$ cat src/rtl/spi_flash_arbiter_if.sv
// Bundle of requester-side and flash-pin signals for the two-way SPI flash arbiter.
// Latency: none (wires only).
// Backpressure: req/grant handshake; a requester waits for its grant before driving the bus.
interface spi_flash_arbiter_if;
  logic [1:0] req;
  logic [1:0] grant;
  logic [1:0] m_cs_b;
  logic [1:0] m_sck;
  logic [1:0] m_mosi;
  logic [1:0] m_miso;
  logic       spi_cs;
  logic       spi_sck;
  logic       spi_mosi;
  logic       spi_miso;
  logic       busy;
  logic       timeout_evt;

  // Arbiter side
  modport slave (
    input  req, m_cs_b, m_sck, m_mosi, spi_miso,
    output grant, m_miso, spi_cs, spi_sck, spi_mosi, busy, timeout_evt
  );

  // Requester / pin side
  modport master (
    output req, m_cs_b, m_sck, m_mosi, spi_miso,
    input  grant, m_miso, spi_cs, spi_sck, spi_mosi, busy, timeout_evt
  );
endinterface

$ cat src/rtl/spi_flash_arbiter.sv
// Round-robin owner of one SPI flash between two masters, with CS-high gap and idle revocation.
// Latency: grant one edge after req is sampled; pins are a combinational mux of the owner.
// Backpressure: non-owners are held off (no grant) until release/revocation plus CS_GAP cycles.
module spi_flash_arbiter #(
  parameter int CS_GAP   = 4,
  parameter int MAX_HOLD = 1000000
) (
  input  logic               clk,
  input  logic               reset,
  spi_flash_arbiter_if.slave bus
);

  localparam int HW = (MAX_HOLD > 0) ? $clog2(MAX_HOLD + 1) : 1;
  localparam int GW = (CS_GAP > 0) ? $clog2(CS_GAP + 1) : 1;
  localparam logic [HW-1:0] HOLD_LAST = HW'((MAX_HOLD > 0) ? MAX_HOLD - 1 : 0);
  localparam logic [GW-1:0] GAP_LAST  = GW'((CS_GAP > 0) ? CS_GAP - 1 : 0);

  typedef enum logic [1:0] {IDLE = 2'd0, OWN = 2'd1, GAP = 2'd2} state_t;

  state_t        state_q, state_d;
  logic [1:0]    grant_q, grant_d;
  logic          last_q, last_d;      // most recent winner; also the owner while in OWN
  logic [1:0]    mask_q, mask_d;      // requesters revoked and not yet re-armed by dropping req
  logic [HW-1:0] hold_cnt_q, hold_cnt_d;
  logic [GW-1:0] gap_cnt_q, gap_cnt_d;
  logic          timeout_evt_q, timeout_evt_d;
  logic          busy_q, busy_d;

  logic [1:0]    eligible;
  logic          winner;
  logic          owner_cs_b;

  assign owner_cs_b = bus.m_cs_b[last_q];

  // State register: all flops, cleared asynchronously
  always_ff @(posedge clk or posedge reset) begin
    if (reset) begin
      state_q       <= IDLE;
      grant_q       <= 2'b00;
      last_q        <= 1'b1;
      mask_q        <= 2'b00;
      hold_cnt_q    <= '0;
      gap_cnt_q     <= '0;
      timeout_evt_q <= 1'b0;
      busy_q        <= 1'b0;
    end else begin
      state_q       <= state_d;
      grant_q       <= grant_d;
      last_q        <= last_d;
      mask_q        <= mask_d;
      hold_cnt_q    <= hold_cnt_d;
      gap_cnt_q     <= gap_cnt_d;
      timeout_evt_q <= timeout_evt_d;
      busy_q        <= busy_d;
    end
  end

  // Next state: arbitration in IDLE, release/revocation in OWN, guard countdown in GAP
  always_comb begin
    state_d       = state_q;
    grant_d       = grant_q;
    last_d        = last_q;
    mask_d        = mask_q & bus.req;   // dropping req re-arms a revoked requester
    hold_cnt_d    = hold_cnt_q;
    gap_cnt_d     = gap_cnt_q;
    timeout_evt_d = 1'b0;
    eligible      = bus.req & ~mask_q;
    winner        = last_q;
    case (state_q)
      IDLE: begin
        if (eligible != 2'b00) begin
          // On a tie the requester that did not win last time goes first
          winner     = (eligible == 2'b11) ? ~last_q : eligible[1];
          grant_d    = winner ? 2'b10 : 2'b01;
          last_d     = winner;
          state_d    = OWN;
          hold_cnt_d = '0;
        end
      end
      OWN: begin
        if (!bus.req[last_q]) begin
          // Voluntary release takes priority over a coincident hold expiry
          grant_d   = 2'b00;
          state_d   = (CS_GAP > 0) ? GAP : IDLE;
          gap_cnt_d = '0;
        end else if ((MAX_HOLD > 0) && owner_cs_b && (hold_cnt_q == HOLD_LAST)) begin
          grant_d         = 2'b00;
          mask_d[last_q]  = 1'b1;
          timeout_evt_d   = 1'b1;
          state_d         = (CS_GAP > 0) ? GAP : IDLE;
          gap_cnt_d       = '0;
        end else if (owner_cs_b) begin
          if (hold_cnt_q != '1) hold_cnt_d = hold_cnt_q + HW'(1);
        end else begin
          hold_cnt_d = '0;
        end
      end
      GAP: begin
        if (gap_cnt_q == GAP_LAST) state_d = IDLE;
        else                       gap_cnt_d = gap_cnt_q + GW'(1);
      end
      default: state_d = IDLE;
    endcase
    busy_d = (state_d != IDLE);
  end

  // Outputs: pins follow the owner only in OWN, otherwise (and under reset) sit deselected
  always_comb begin
    bus.spi_cs   = 1'b1;
    bus.spi_sck  = 1'b0;
    bus.spi_mosi = 1'b0;
    if (!reset && (state_q == OWN)) begin
      bus.spi_cs   = bus.m_cs_b[last_q];
      bus.spi_sck  = bus.m_sck[last_q];
      bus.spi_mosi = bus.m_mosi[last_q];
    end
    bus.m_miso = {2{bus.spi_miso}};
  end

  assign bus.grant       = grant_q;
  assign bus.busy        = busy_q;
  assign bus.timeout_evt = timeout_evt_q;

endmodule

$ cat src/flat_wrapper.sv
// flat-port wrapper written by rule: the top's interface ports become plain ports
module spi_flash_arbiter_flat 
#(
  parameter int CS_GAP   = 4,
  parameter int MAX_HOLD = 1000000
)
  (clk, reset, bus_req, bus_m_cs_b, bus_m_sck, bus_m_mosi, bus_spi_miso, bus_grant, bus_m_miso, bus_spi_cs, bus_spi_sck, bus_spi_mosi, bus_busy, bus_timeout_evt);
  spi_flash_arbiter_if bus_i ();
  input  logic clk;
  input  logic reset;
  input wire logic [$bits(bus_i.req)-1:0] bus_req;
  input wire logic [$bits(bus_i.m_cs_b)-1:0] bus_m_cs_b;
  input wire logic [$bits(bus_i.m_sck)-1:0] bus_m_sck;
  input wire logic [$bits(bus_i.m_mosi)-1:0] bus_m_mosi;
  input wire logic [$bits(bus_i.spi_miso)-1:0] bus_spi_miso;
  output wire logic [$bits(bus_i.grant)-1:0] bus_grant;
  output wire logic [$bits(bus_i.m_miso)-1:0] bus_m_miso;
  output wire logic [$bits(bus_i.spi_cs)-1:0] bus_spi_cs;
  output wire logic [$bits(bus_i.spi_sck)-1:0] bus_spi_sck;
  output wire logic [$bits(bus_i.spi_mosi)-1:0] bus_spi_mosi;
  output wire logic [$bits(bus_i.busy)-1:0] bus_busy;
  output wire logic [$bits(bus_i.timeout_evt)-1:0] bus_timeout_evt;
  assign bus_i.req = bus_req;
  assign bus_i.m_cs_b = bus_m_cs_b;
  assign bus_i.m_sck = bus_m_sck;
  assign bus_i.m_mosi = bus_m_mosi;
  assign bus_i.spi_miso = bus_spi_miso;
  assign bus_grant = bus_i.grant;
  assign bus_m_miso = bus_i.m_miso;
  assign bus_spi_cs = bus_i.spi_cs;
  assign bus_spi_sck = bus_i.spi_sck;
  assign bus_spi_mosi = bus_i.spi_mosi;
  assign bus_busy = bus_i.busy;
  assign bus_timeout_evt = bus_i.timeout_evt;
  spi_flash_arbiter #(.CS_GAP(CS_GAP), .MAX_HOLD(MAX_HOLD)) u_core (.clk(clk), .reset(reset), .bus(bus_i));
endmodule
$ cat config.mk
export PLATFORM = asap7
export DESIGN_NAME = spi_flash_arbiter_flat
export DESIGN_NICKNAME = d
export VERILOG_FILES = /design/src/rtl/spi_flash_arbiter_if.sv /design/src/rtl/spi_flash_arbiter.sv /design/src/flat_wrapper.sv
export SDC_FILE = /design/constraint.sdc
export NUM_CORES = 1
export LEC_CHECK = 0
export ABC_AREA = 1
export BUFFER_PORTS_ARGS = -buffer_cell BUFx2_ASAP7_75t_R
export CAP_MARGIN = 20
export CORE_MARGIN = 1.2
export CORE_UTILIZATION = 55
export CORNER = BC
export DETAILED_ROUTE_END_ITERATION = 16
export GPL_ROUTABILITY_DRIVEN = 0
export PLACE_DENSITY = 0.77
export SYNTH_ARGS = -nofsm -noshare
export SYNTH_HDL_FRONTEND = slang
export SYNTH_SLANG_ARGS = --single-unit
$ cat constraint.sdc
# times in ps, capacitances in fF
create_clock -name clk -period 250 [get_ports clk]
set_clock_uncertainty 5 [all_clocks]
set_input_delay 50 -clock clk [delete_from_list [all_inputs] [get_ports clk]]
set_output_delay 50 -clock clk [all_outputs]
set_load 5 [all_outputs]
### Word-level counts from Yosys, hierarchy flattened

Index checks and enable logic that the tools add are counted.

| word-level totals | value |
|---|---|
| word-level logic and storage cells | 82 |
| register bits after elaboration | 32 |
| bits of input ports | 11 |

| operators by class | value |
|---|---|
| add/subtract/negate cells | 2 |
| muxes and demuxes | 40 |
| magnitude comparators | 2 |
| equal/unequal tests | 12 |
| reductions and logical operators | 13 |
| bitwise operators | 5 |

Operators by type and width:

| cell | number |
|---|---|
| 20-bit 2-to-1 mux | 5 |
| 20-bit one-hot mux with 2 select lines | 1 |
| 2-bit 2-to-1 mux | 11 |
| 20-bit by 1-bit adder with 20-bit output (second input constant) | 1 |
| 20-bit == test (second input constant) | 1 |
| 20-bit inequality test (second input constant) | 1 |
| 1-bit 2-to-1 mux | 16 |
| 3-bit 2-to-1 mux | 3 |
| 2-bit nonzero test | 4 |
| 3-bit inequality test (second input constant) | 2 |
| 2-bit one-hot mux with 3 select lines | 1 |
| 3-bit one-hot mux with 2 select lines | 1 |
| 3-bit AND reduction | 2 |
| 5-bit AND reduction | 1 |
| 2-bit bitwise AND | 2 |
| 2-bit == test (second input constant) | 2 |
| 2-bit by 1-bit inequality test with 1-bit output (second input constant) | 2 |
| 2-bit inequality test (second input constant) | 2 |
| 2-bit one-hot mux with 2 select lines | 1 |
| 3-bit by 1-bit adder with 3-bit output (second input constant) | 1 |
| 3-bit by 2-bit == test with 1-bit output (second input constant) | 1 |
| 1-bit logical AND | 3 |
| 2-bit by 1-bit == test with 1-bit output (second input constant) | 1 |
| 2-bit zero test | 1 |
| other kinds (8) | 8 |

### Logic depth before layout (Yosys ltp)

Gate-level depths: netlist (run 1).

| depth | value |
|---|---|
| depth in word-level cells | 8 |
| mapped depth | 10 |
| mapped depth without buffers | 10 |

### Worst setup path before layout (run 1)

No wires, ideal clock.

| path | value |
|---|---|
| path kind | reg-to-reg |
| start point | register u_core.hold_cnt_q[0] |
| end point | register u_core.hold_cnt_q[16] |
| required time | 229.5 ps |
| path buffers | 1 |
| setup time | 15.5 ps |
| period minus slack after synthesis | 266.4 ps |
| cell stages (with the launch flop) | 10 |
| arrival time | 245.9 ps |
| path slack | -16.4 ps |
| cells stage by stage | DFFASRHQNx1 > NOR2x2 > NAND2x2 > NOR2x2 > NAND3x2 > NOR2x2 > AOI21x1 > BUFx6f > NAND2x2 > OAI21x1 |

| on the way | value |
|---|---|
| cells in the longest elaborated chain, start to end | 6 |

Ends and longest elaborated chain:

| item | line | RTL |
|---|---|---|
| start: declaration | spi_flash_arbiter.sv:24 | `logic [HW-1:0] hold_cnt_q, hold_cnt_d;` |
| start signal: assignment | spi_flash_arbiter.sv:51 | `hold_cnt_q <= hold_cnt_d;` |
| 20-bit by 1-bit adder with 20-bit output | spi_flash_arbiter.sv:93 | `if (hold_cnt_q != '1) hold_cnt_d = hold_cnt_q + HW'(1);` |
| 20-bit 2-to-1 mux | spi_flash_arbiter.sv:93 |  |
| 20-bit 2-to-1 mux | spi_flash_arbiter.sv:92 | `end else if (owner_cs_b) begin` |
| 20-bit 2-to-1 mux | spi_flash_arbiter.sv:86 | `end else if ((MAX_HOLD > 0) && owner_cs_b && (hold_cnt_q == HOLD_LAST)) begin` |
| 20-bit 2-to-1 mux | spi_flash_arbiter.sv:81 | `if (!bus.req[last_q]) begin` |
| 20-bit one-hot mux with 2 select lines | spi_flash_arbiter.sv:69 | `case (state_q)` |

Several ways; a longest one is shown, not always the timed one. The select of a mux whose other input is x is not followed.
A chain may end at the register's enable or synchronous reset.

### Worst setup path in the final report (run 1)

| path | value |
|---|---|
| start point | register u_core.hold_cnt_q[0] |
| end point | register u_core.hold_cnt_q[8] |

The elaborated chain is that of the path after synthesis.

==> flow_summary.ini, run 1 <==
[grt]
grt_max_degree = 23
grt_use_total_pct = 6.61
grt_pass1_wl_um = 941
grt_overflow = 0
grt_pass1_vias = 2083

[setup_path]
startpoint_type = flip-flop
cp_slowest_cell = DFFASRHQNx1
cp.arrival_ps = 262
worst-path-stages = 9
critPathKind = flip-flop to flip-flop
critPathMostFrequentCell = NOR2x2
r2r_slack_ps = 8
regToRegStartpoint = u_core.hold_cnt_q[0]$_DFFE_PP0P_
reg2reg_depth = 9
cp_max_fo = 22
slowest_delay_ps = 58
path_cells = NOR2x2 > NAND2x2 > NOR2x2 > NAND3x2 > NOR2x2 > AOI21x1 > BUFx6f > NAND2x1 > OAI21x1
r2r-end = u_core.hold_cnt_q[8]$_DFFE_PP0P_
end_kind = flip-flop
worst-path-buf-inv = 1
crit_family = simple AND/OR/NAND/NOR gates
cp.required_ps = 270

[floorplan]
start_util_pct = 58.3
die_y_um = 10.3
dieArea_um2 = 107
rows = 28
die_w_um = 10.3
pin_count = 20
core_area_um2 = 59.6

[finish]
antenna_cells = 0
multi_input_area_um2 = 20.0
seqCellArea_um2 = 12.1
fill_cells = 338
final_nets = 338
drive_gt1_share_pct = 29.6
area_growth_pct = 15.8
fin_util_pct = 67.5

[worst_hold_path]
worstHoldEndpoint = u_core.mask_q[0]$_DFF_PP0_
min_from = bus_req[0]
worstHoldPathType = input port to flip-flop
min_delay_path_depth = 2

[yosys]
yosysUniqueCellTypes = 26
synth.cell_area_um2 = 34.8
syn_avg_cell_area_um2 = 0.131
ys_ff_latch = 32
syn_inst = 266
ys_seq_area_share_pct = 34.9
ys.warnings.count = 1

[routing]
vias = 2263
drtAntennaViolNets = 0
drcViolationCount = 0
dr.pass1.iters = 2
routed_wl_um = 544
drt_iter0_markers = 44
avgRoutedWirePerCell_um = 1.42
via_per_inst = 5.89

[timing]
drv_slew = 0
finalSetupTns_ps = 0
rsz0062_at_grt = false
max_freq_mhz = 4140
finalHoldViolCount = 0
setup_violations = 0
slew_headroom_pct = 77.3
finalCritPeriodShare_pct = 96.7
tightestPinTransition_ps = 72.6
fin_crit_ps = 242

[placed_design]
dpl.hpwl_um = 433
port_buffers = 16

[cts]
cts_made_buffers = 5
cts-resized-gates = 0
cts_root_buffer = BUFx2
h-tree-depth = 2
cts_tree = done
clk_latency_ps = 39
cts.path.max_buffers = 2
cts.sinks = 32
clk_pin_slew_ps = 26

[run_status]
run_status = finished clean

[power_and_ir_drop]
power_density_nw_per_um2 = 17000
p_leak_nw = 20.8
ir_worst_vdd_uv = 3830

[run]
cap_violations = 0
-- flip-flops by register name, summed over array words and instances, names as in the netlist --
name	cells
u_core.mask_q	2
u_core.bus.grant	2
u_core.last_q	1
u_core.bus.timeout_evt	1
u_core.state_q	2
u_core.hold_cnt_q	20
u_core.bus.busy	1
u_core.gap_cnt_q	3
-- cells in the final DEF, fill, tap and decap left out --
master / instances
OAI21x1: 32
XOR2x2: 8
AND3x1: 9
BUFx2: 21
AO21x1: 5
AOI21x1: 6
INVx2: 2
OAI22x1: 1
DFFASRHQNx1: 32
INVx1: 38
AO22x1: 2
INVx4: 2
OA21x2: 9
NAND3x2: 1
XNOR2x2: 4
NAND2x1: 32
NAND3x1: 3
NOR2x2: 4
NOR2x1: 33
NOR3x1: 5
AND4x1: 1
TIEHIx1: 32
AND2x2: 18
BUFx6f: 2
INVx5: 1
NAND2x2: 10
BUFx3: 14
OR2x2: 1
-- through the flow --
stage	hold WS, ps	instance area, um^2	power (W)	setup slack (ps)	cells
2_1_floorplan	31.8	36.1	0.000516	-13.2	297
3_3_place_gp	32.7	39.3	0.000568	19.2	373
3_5_place_dp	33.3	39.3	0.000571	15.8	373
4_1_cts	16.7	40.0	0.000684	11.4	381
5_1_grt	15.4	40.2	0.000711	0.139	384
6_report	17.7	40.2	0.000683	8.35	384
-- where the power goes --
group / switching [W] / leakage (nW) / internal [W]
Combinational: 0.000248 / 17.0 / 0.000128
Sequential: 0.0000271 / 3.31 / 0.000166
Clock: 0.0000782 / 0.429 / 0.0000358
-- synth_stat cells (all sizes together) --
cell / n / area [um^2]
TIEHI: 1 / 0.0437
NOR3: 5 / 0.802
XOR2: 8 / 1.28
INV: 40 / 1.78
OAI21: 32 / 3.73
DFFASRHQN: 32 / 12.1
AND4: 1 / 0.102
NOR2: 37 / 3.47
NAND2: 42 / 4.26
AO22: 2 / 0.262
AO21: 5 / 0.437
OA21: 9 / 0.919
AND2: 18 / 1.57
NAND3: 4 / 0.773
OR2: 1 / 0.0875
OAI22: 1 / 0.146
BUF: 9 / 0.831
AOI21: 6 / 0.700
XNOR2: 4 / 0.642
AND3: 9 / 0.787
-- worst max-delay path by stage --
stage,from,endpoint,slack [ps]
after global routing,u_core.hold_cnt_q[0]$_DFFE_PP0P_,u_core.hold_cnt_q[8]$_DFFE_PP0P_,0.1
after detailed placement,bus_m_cs_b[0],u_core.hold_cnt_q[8]$_DFFE_PP0P_,16
after global placement,bus_m_cs_b[0],u_core.hold_cnt_q[8]$_DFFE_PP0P_,19
after CTS,u_core.hold_cnt_q[0]$_DFFE_PP0P_,u_core.hold_cnt_q[8]$_DFFE_PP0P_,11
after floorplan,u_core.hold_cnt_q[0]$_DFFE_PP0P_,u_core.hold_cnt_q[16]$_DFFE_PP0P_,-13
final,u_core.hold_cnt_q[0]$_DFFE_PP0P_,u_core.hold_cnt_q[8]$_DFFE_PP0P_,8
-- layout make-up --
| cell class | count | share of cell area, % |
|---|---|---|
| clock inverter | 3 | 0.688 |
| sequential | 32 | 30.1 |
| tap | 56 | 4.06 |
| multi-input combinational | 184 | 49.6 |
| tie | 32 | 3.48 |
| inverter | 40 | 4.42 |
| timing repair buffer | 32 | 6.67 |
| clock buffer | 5 | 0.906 |
-- kinds of logic after synthesis --
family	synth area share, %
buffers and inverters	7.51
flip-flops	34.9
XOR/XNOR	5.54
AO/OA/AOI/OAI	17.8
AND/OR/NAND/NOR	34.1
other	0.126
-- routing by layer --
| metal | up-vias | track usage [%] | routed length [um] |
|---|---|---|---|
| M1 | 914 | - | - |
| M2 | 1260 | 16.2 | 240 |
| M3 | 73 | 12.4 | 260 |
| M4 | 16 | 1.92 | 31 |
| M5 | 0 | 1.65 | 11 |
| M6 | 0 | 0 | 0 |
| M7 | - | 0 | 0 |
-- what timing repair did --
action,4_1_cts,5_1_grt
setup buffers,0,3
endpoints found under the setup margin,0,1
hold endpoints to repair,0,0
hold buffers,0,0
Power figures use the tool's default switching activity.
==> inputs of run 2 (changes only) <==
Settings changed: CORE_MARGIN 1.2 to 1, TNS_END_PERCENT set to 50.
==> run 2 against run 1 <==
Power grew 11%. Flip-flop and latch count unchanged. Clock power grew 45%. Sequential power about the same. Sequential share of layout area down 0.67 points. Critical path depth unchanged. Non-clock buffer count is 3 higher. Count of clock-buffer cells in the layout rose by 3. First-iteration DRC count rose by 14%. Die area shrank 7.6%.
==> flow_summary.ini, run 2 (synthesis gave the netlist of run 1 again) <==
[finish]
antenna_cells = 0
final_cell_mix = INVx1, NOR2x1
top_regs = u_core.hold_cnt_q (20), u_core.gap_cnt_q (3)
top_register = u_core.hold_cnt_q
fin_util_pct = 66.7
final_nets = 341
largest_reg_flops = 20
area_growth_pct = 18.4
final_cell_area_um2 = 41.2
drive_gt1_share_pct = 30.2
fin_cells = 389
final_common_cell = INVx1

[routing]
avgRoutedWirePerCell_um = 1.37
drcViolationCount = 0
via_per_inst = 5.74
vias = 2231
drtAntennaViolNets = 0
dr.pass1.iters = 2
drt_iter0_markers = 50
routed_wl_um = 534

[placed_design]
place_area_um2 = 40.1
port_buffers = 16
dp.cells = 380
dpl_worst_slack_ps = 17.9
dpl.hpwl_um = 436

[cts]
cts_tree = done
cts_root_buffer = BUFx2
cts.path.max_buffers = 2
cts_made_buffers = 5
cts.sinks = 32
clk_latency_ps = 38
hold_buffers = 0
h-tree-depth = 2
clk_pin_slew_ps = 25

[timing]
fin_crit_ps = 239
max_freq_mhz = 4180
finalCritPeriodShare_pct = 95.7
setup_violations = 0
setup_slack_ps = 10.7
rsz0062_at_grt = false
slew_headroom_pct = 76.9
drv_slew = 0
finalHoldViolCount = 0
tightestPinTransition_ps = 73.8
whs_ps = 12.7

[floorplan]
pin_count = 20
die_w_um = 9.95
dieArea_um2 = 99.0
start_util_pct = 56.3
die_y_um = 9.95
core_area_um2 = 61.7
rows = 29

[worst_hold_path]
worstHoldPathType = input port to asynchronous set/reset pin

[grt]
grt_use_total_pct = 7.33
grt_overflow = 0
grt_pass1_vias = 2081
grt_max_degree = 28
grt_pass1_wl_um = 938

[setup_path]
critPathKind = flip-flop to flip-flop
cp.arrival_ps = 258
cp.required_ps = 269
cp_max_fo = 27
cp_slowest_cell = DFFASRHQNx1
startpoint_type = flip-flop
reg2reg_depth = 9
path_cells = NOR2x2 > NAND2x2 > NOR2x1 > NAND2x1 > OAI21x1 > AOI21x1 > BUFx24 > NAND2x2 > OAI21x1
slowest_delay_ps = 57
end_kind = flip-flop

[run]
cap_violations = 0

[power_and_ir_drop]
ir_worst_vdd_uv = 4350
power_density_nw_per_um2 = 18400
p_leak_nw = 21.7

[run_status]
run_status = finished clean
[run 2: changes by cell type in the layout (fill, tap and decap cells not counted), sizes merged]
| cell | change |
|---|---|
| INV | -3 |
| BUF | +6 |
[run 2: path summary, 6_finish.rpt]
path,slack [ps],endpoint,startpoint
setup / recovery,11,u_core.hold_cnt_q[17]$_DFFE_PP0P_,u_core.hold_cnt_q[1]$_DFFE_PP0P_
hold / removal,13,u_core.mask_q[1]$_DFF_PP0_,reset
setup reg to reg,11,u_core.hold_cnt_q[17]$_DFFE_PP0P_,u_core.hold_cnt_q[1]$_DFFE_PP0P_
hold reg to reg,34,u_core.bus.grant[1]$_DFFE_PP0P_,u_core.bus.grant[1]$_DFFE_PP0P_
max in group asynchronous,165,u_core.last_q$_DFFE_PP1P_,reset
min in group clk,19,u_core.mask_q[0]$_DFF_PP0_,bus_req[0]
[run 2: where the power goes]
group	switching [W]	total [W]	internal, W
clock network	0.0000663	0.000165	0.0000986
logic	0.000248	0.000401	0.000153
registers	0.0000265	0.000192	0.000166
[run 2: cell type report]
| type | count | area, um^2 |
|---|---|---|
| inverters | 40 | 1.78 |
| tie cells | 32 | 1.40 |
| multi-input cells | 184 | 20.0 |
| fillers | 343 | 20.6 |
| well taps | 58 | 1.69 |
| repair buffers | 35 | 3.18 |
| flip-flops and latches | 32 | 12.1 |
| clock buffers | 8 | 1.01 |
[run 2: worst max-delay path: cells and delay by family, from the launching register on]
kind,cells,cell delay [ps]
AOI/OAI and AO/OA,3,37
buffers and inverters,1,25
DFF,1,57
and+or+nand+nor,5,91
[run 2: metrics by stage]
step	setup TNS (ps)	power (W)
finish	0	0.000758
global route	0	0.000788
CTS	0	0.000758
detailed placement	0	0.000595
global placement	0	0.000593
floorplan	-110	0.000517
[run 2: routing by layer]
metal	routed length (um)	track usage, %	up-vias
M3	270	14.8	85
M6	0	0	0
M7	0	0	-
M5	6	1.42	0
M1	-	-	920
M2	214	17.6	1214
M4	42	1.74	12
[run 2: timing repair]
| action | 4_1_cts | 5_1_grt |
|---|---|---|
| setup endpoints to repair | 0 | 4 |
| resized for setup | 0 | 0 |
| setup buffers | 0 | 1 |
==> inputs of run 3 (changes only) <==
Settings changed: CORE_UTILIZATION 55 to 51, PLACE_DENSITY 0.77 to 0.72.
==> run 3 against run 2 <==
Non-clock buffer count is 3 higher. Cell count up 1.3%. Critical path depth increased by 1. Die area is 6.2% higher. Register-to-register slack improved by 2 ps. Power down 4.2%. Worst setup slack gained 2.2 ps. Count of clock-buffer cells in the layout down 2. Clock power shrank 20%. Design area decreased by 0.39%. Highest routed layer unchanged.
==> flow_summary.ini, run 3 (synthesis gave the netlist of run 1 again) <==
[run_status]
run_status = finished clean

[cts]
cts_tree = done
cts_root_buffer = BUFx2
cts_made_buffers = 5
cts.path.max_buffers = 2
clk_latency_ps = 38
cts-resized-gates = 0
clk_pin_slew_ps = 25
cts.sinks = 32
cts_setup_buffers = 0
h-tree-depth = 2
hold_buffers = 0

[setup_path]
r2r_slack_ps = 13
r2r-end = u_core.hold_cnt_q[2]$_DFFE_PP0P_
critPathKind = flip-flop to flip-flop
cp.required_ps = 270
startpoint_type = flip-flop
end_kind = flip-flop
cp.arrival_ps = 257
reg2reg_depth = 10
regToRegStartpoint = u_core.last_q$_DFFE_PP1P_
cp_max_fo = 12

[grt]
grt_max_degree = 23
grt_use_total_pct = 7.07
grt_overflow = 0
grt_pass1_vias = 2067
grt_pass1_wl_um = 922

[worst_hold_path]
worstHoldEndpoint = u_core.mask_q[0]$_DFF_PP0_
min_delay_path_depth = 2
worstHoldPathType = input port to flip-flop
min_from = bus_req[0]

[timing]
slew_headroom_pct = 78.3
setup_violations = 0
setup_slack_ps = 12.9
drv_slew = 0
fin_crit_ps = 237
tightestPinTransition_ps = 69.3
finalCritPeriodShare_pct = 94.8
rsz0062_at_grt = false
max_freq_mhz = 4220
finalHoldViolCount = 0

[routing]
via_per_inst = 5.71
drt_iter0_markers = 44
drtAntennaViolNets = 0
routed_wl_um = 549
avgRoutedWirePerCell_um = 1.39
dr.pass1.iters = 3
vias = 2250
drcViolationCount = 0

[power_and_ir_drop]
ir_worst_vdd_uv = 4190
p_leak_nw = 21.4
power_density_nw_per_um2 = 17700

[floorplan]
rows = 30
start_util_pct = 52.3
die_y_um = 10.3
pin_count = 20
die_w_um = 10.3
core_area_um2 = 66.5
dieArea_um2 = 105

[finish]
area_growth_pct = 18.0
fin_util_pct = 61.7
final_nets = 344
largest_reg_flops = 20
antenna_cells = 0
top_register = u_core.hold_cnt_q
final_cell_mix = INVx1, NOR2x1
top_regs = u_core.hold_cnt_q (20), u_core.gap_cnt_q (3)
final_common_cell = INVx1
drive_gt1_share_pct = 30.8

[placed_design]
dpl.hpwl_um = 442
port_buffers = 16
dpl_worst_slack_ps = 6.42

[run]
cap_violations = 0
run 3: changes by cell type in the layout (fill, tap and decap cells not counted), sizes merged:
cell | before | now
INV | 40 | 42
BUF | 43 | 44
run 3: layout make-up:
class                           instances  area (um^2)
Sequential cell                        32         12.1
Inverter                               40         1.78
Tie cell                               32         1.40
Multi-Input combinational cell        184         20.0
Fill cell                             387         25.5
Clock inverter                          2        0.160
Tap cell                               60         1.75
Timing Repair Buffer                   38         3.21
Clock buffer                            6        0.598
run 3: how the worst max path moves through the flow:
stage / startpoint / cells after the start / to
6_report: u_core.last_q$_DFFE_PP1P_ / 10 / u_core.hold_cnt_q[2]$_DFFE_PP0P_
5_1_grt: u_core.last_q$_DFFE_PP1P_ / 10 / u_core.hold_cnt_q[2]$_DFFE_PP0P_
4_1_cts: u_core.last_q$_DFFE_PP1P_ / 10 / u_core.hold_cnt_q[0]$_DFFE_PP0P_
3_5_place_dp: bus_m_cs_b[0] / 11 / u_core.hold_cnt_q[0]$_DFFE_PP0P_
3_3_place_gp: bus_m_cs_b[0] / 11 / u_core.hold_cnt_q[0]$_DFFE_PP0P_
2_1_floorplan: u_core.hold_cnt_q[0]$_DFFE_PP0P_ / 9 / u_core.hold_cnt_q[16]$_DFFE_PP0P_
run 3: worst max-delay path, stage by stage, from the launching register on:
cell	delay, ps
DFFASRHQNx1	58
INVx2	12
NAND2x1	8
NAND2x1	23
NOR2x1	24
NAND2x1	13
OAI21x1	11
AOI21x1	22
BUFx6f	25
NAND2x2	9
OAI21x1	6
run 3: report_power, final:
group	total [W]	internal, W	switching, W
Sequential	0.000193	0.000166	0.0000270
Clock	0.000132	0.0000588	0.0000737
Combinational	0.000401	0.000149	0.000252
run 3: per-stage QoR:
step           total power [W]  hold WS (ps)  cell area (um^2)  cells  TNS [ps]
2_1_floorplan         0.000517          31.8              36.1    297      -110
3_3_place_gp          0.000575          32.8              39.9    382         0
3_5_place_dp          0.000578          33.1              39.9    382         0
4_1_cts               0.000709          17.0              40.6    390         0
5_1_grt               0.000757          16.0              41.0    394         0
6_report              0.000726          18.1              41.0    394         0
run 3: layer usage:
| metal | GRT usage (%) | wire length [um] | vias to the layer above |
|---|---|---|---|
| M7 | 0 | 0 | - |
| M6 | 0 | 0 | 0 |
| M5 | 1.70 | 11 | 0 |
| M4 | 2.07 | 34 | 13 |
| M3 | 13.5 | 259 | 64 |
| M2 | 17.4 | 244 | 1247 |
| M1 | - | - | 926 |
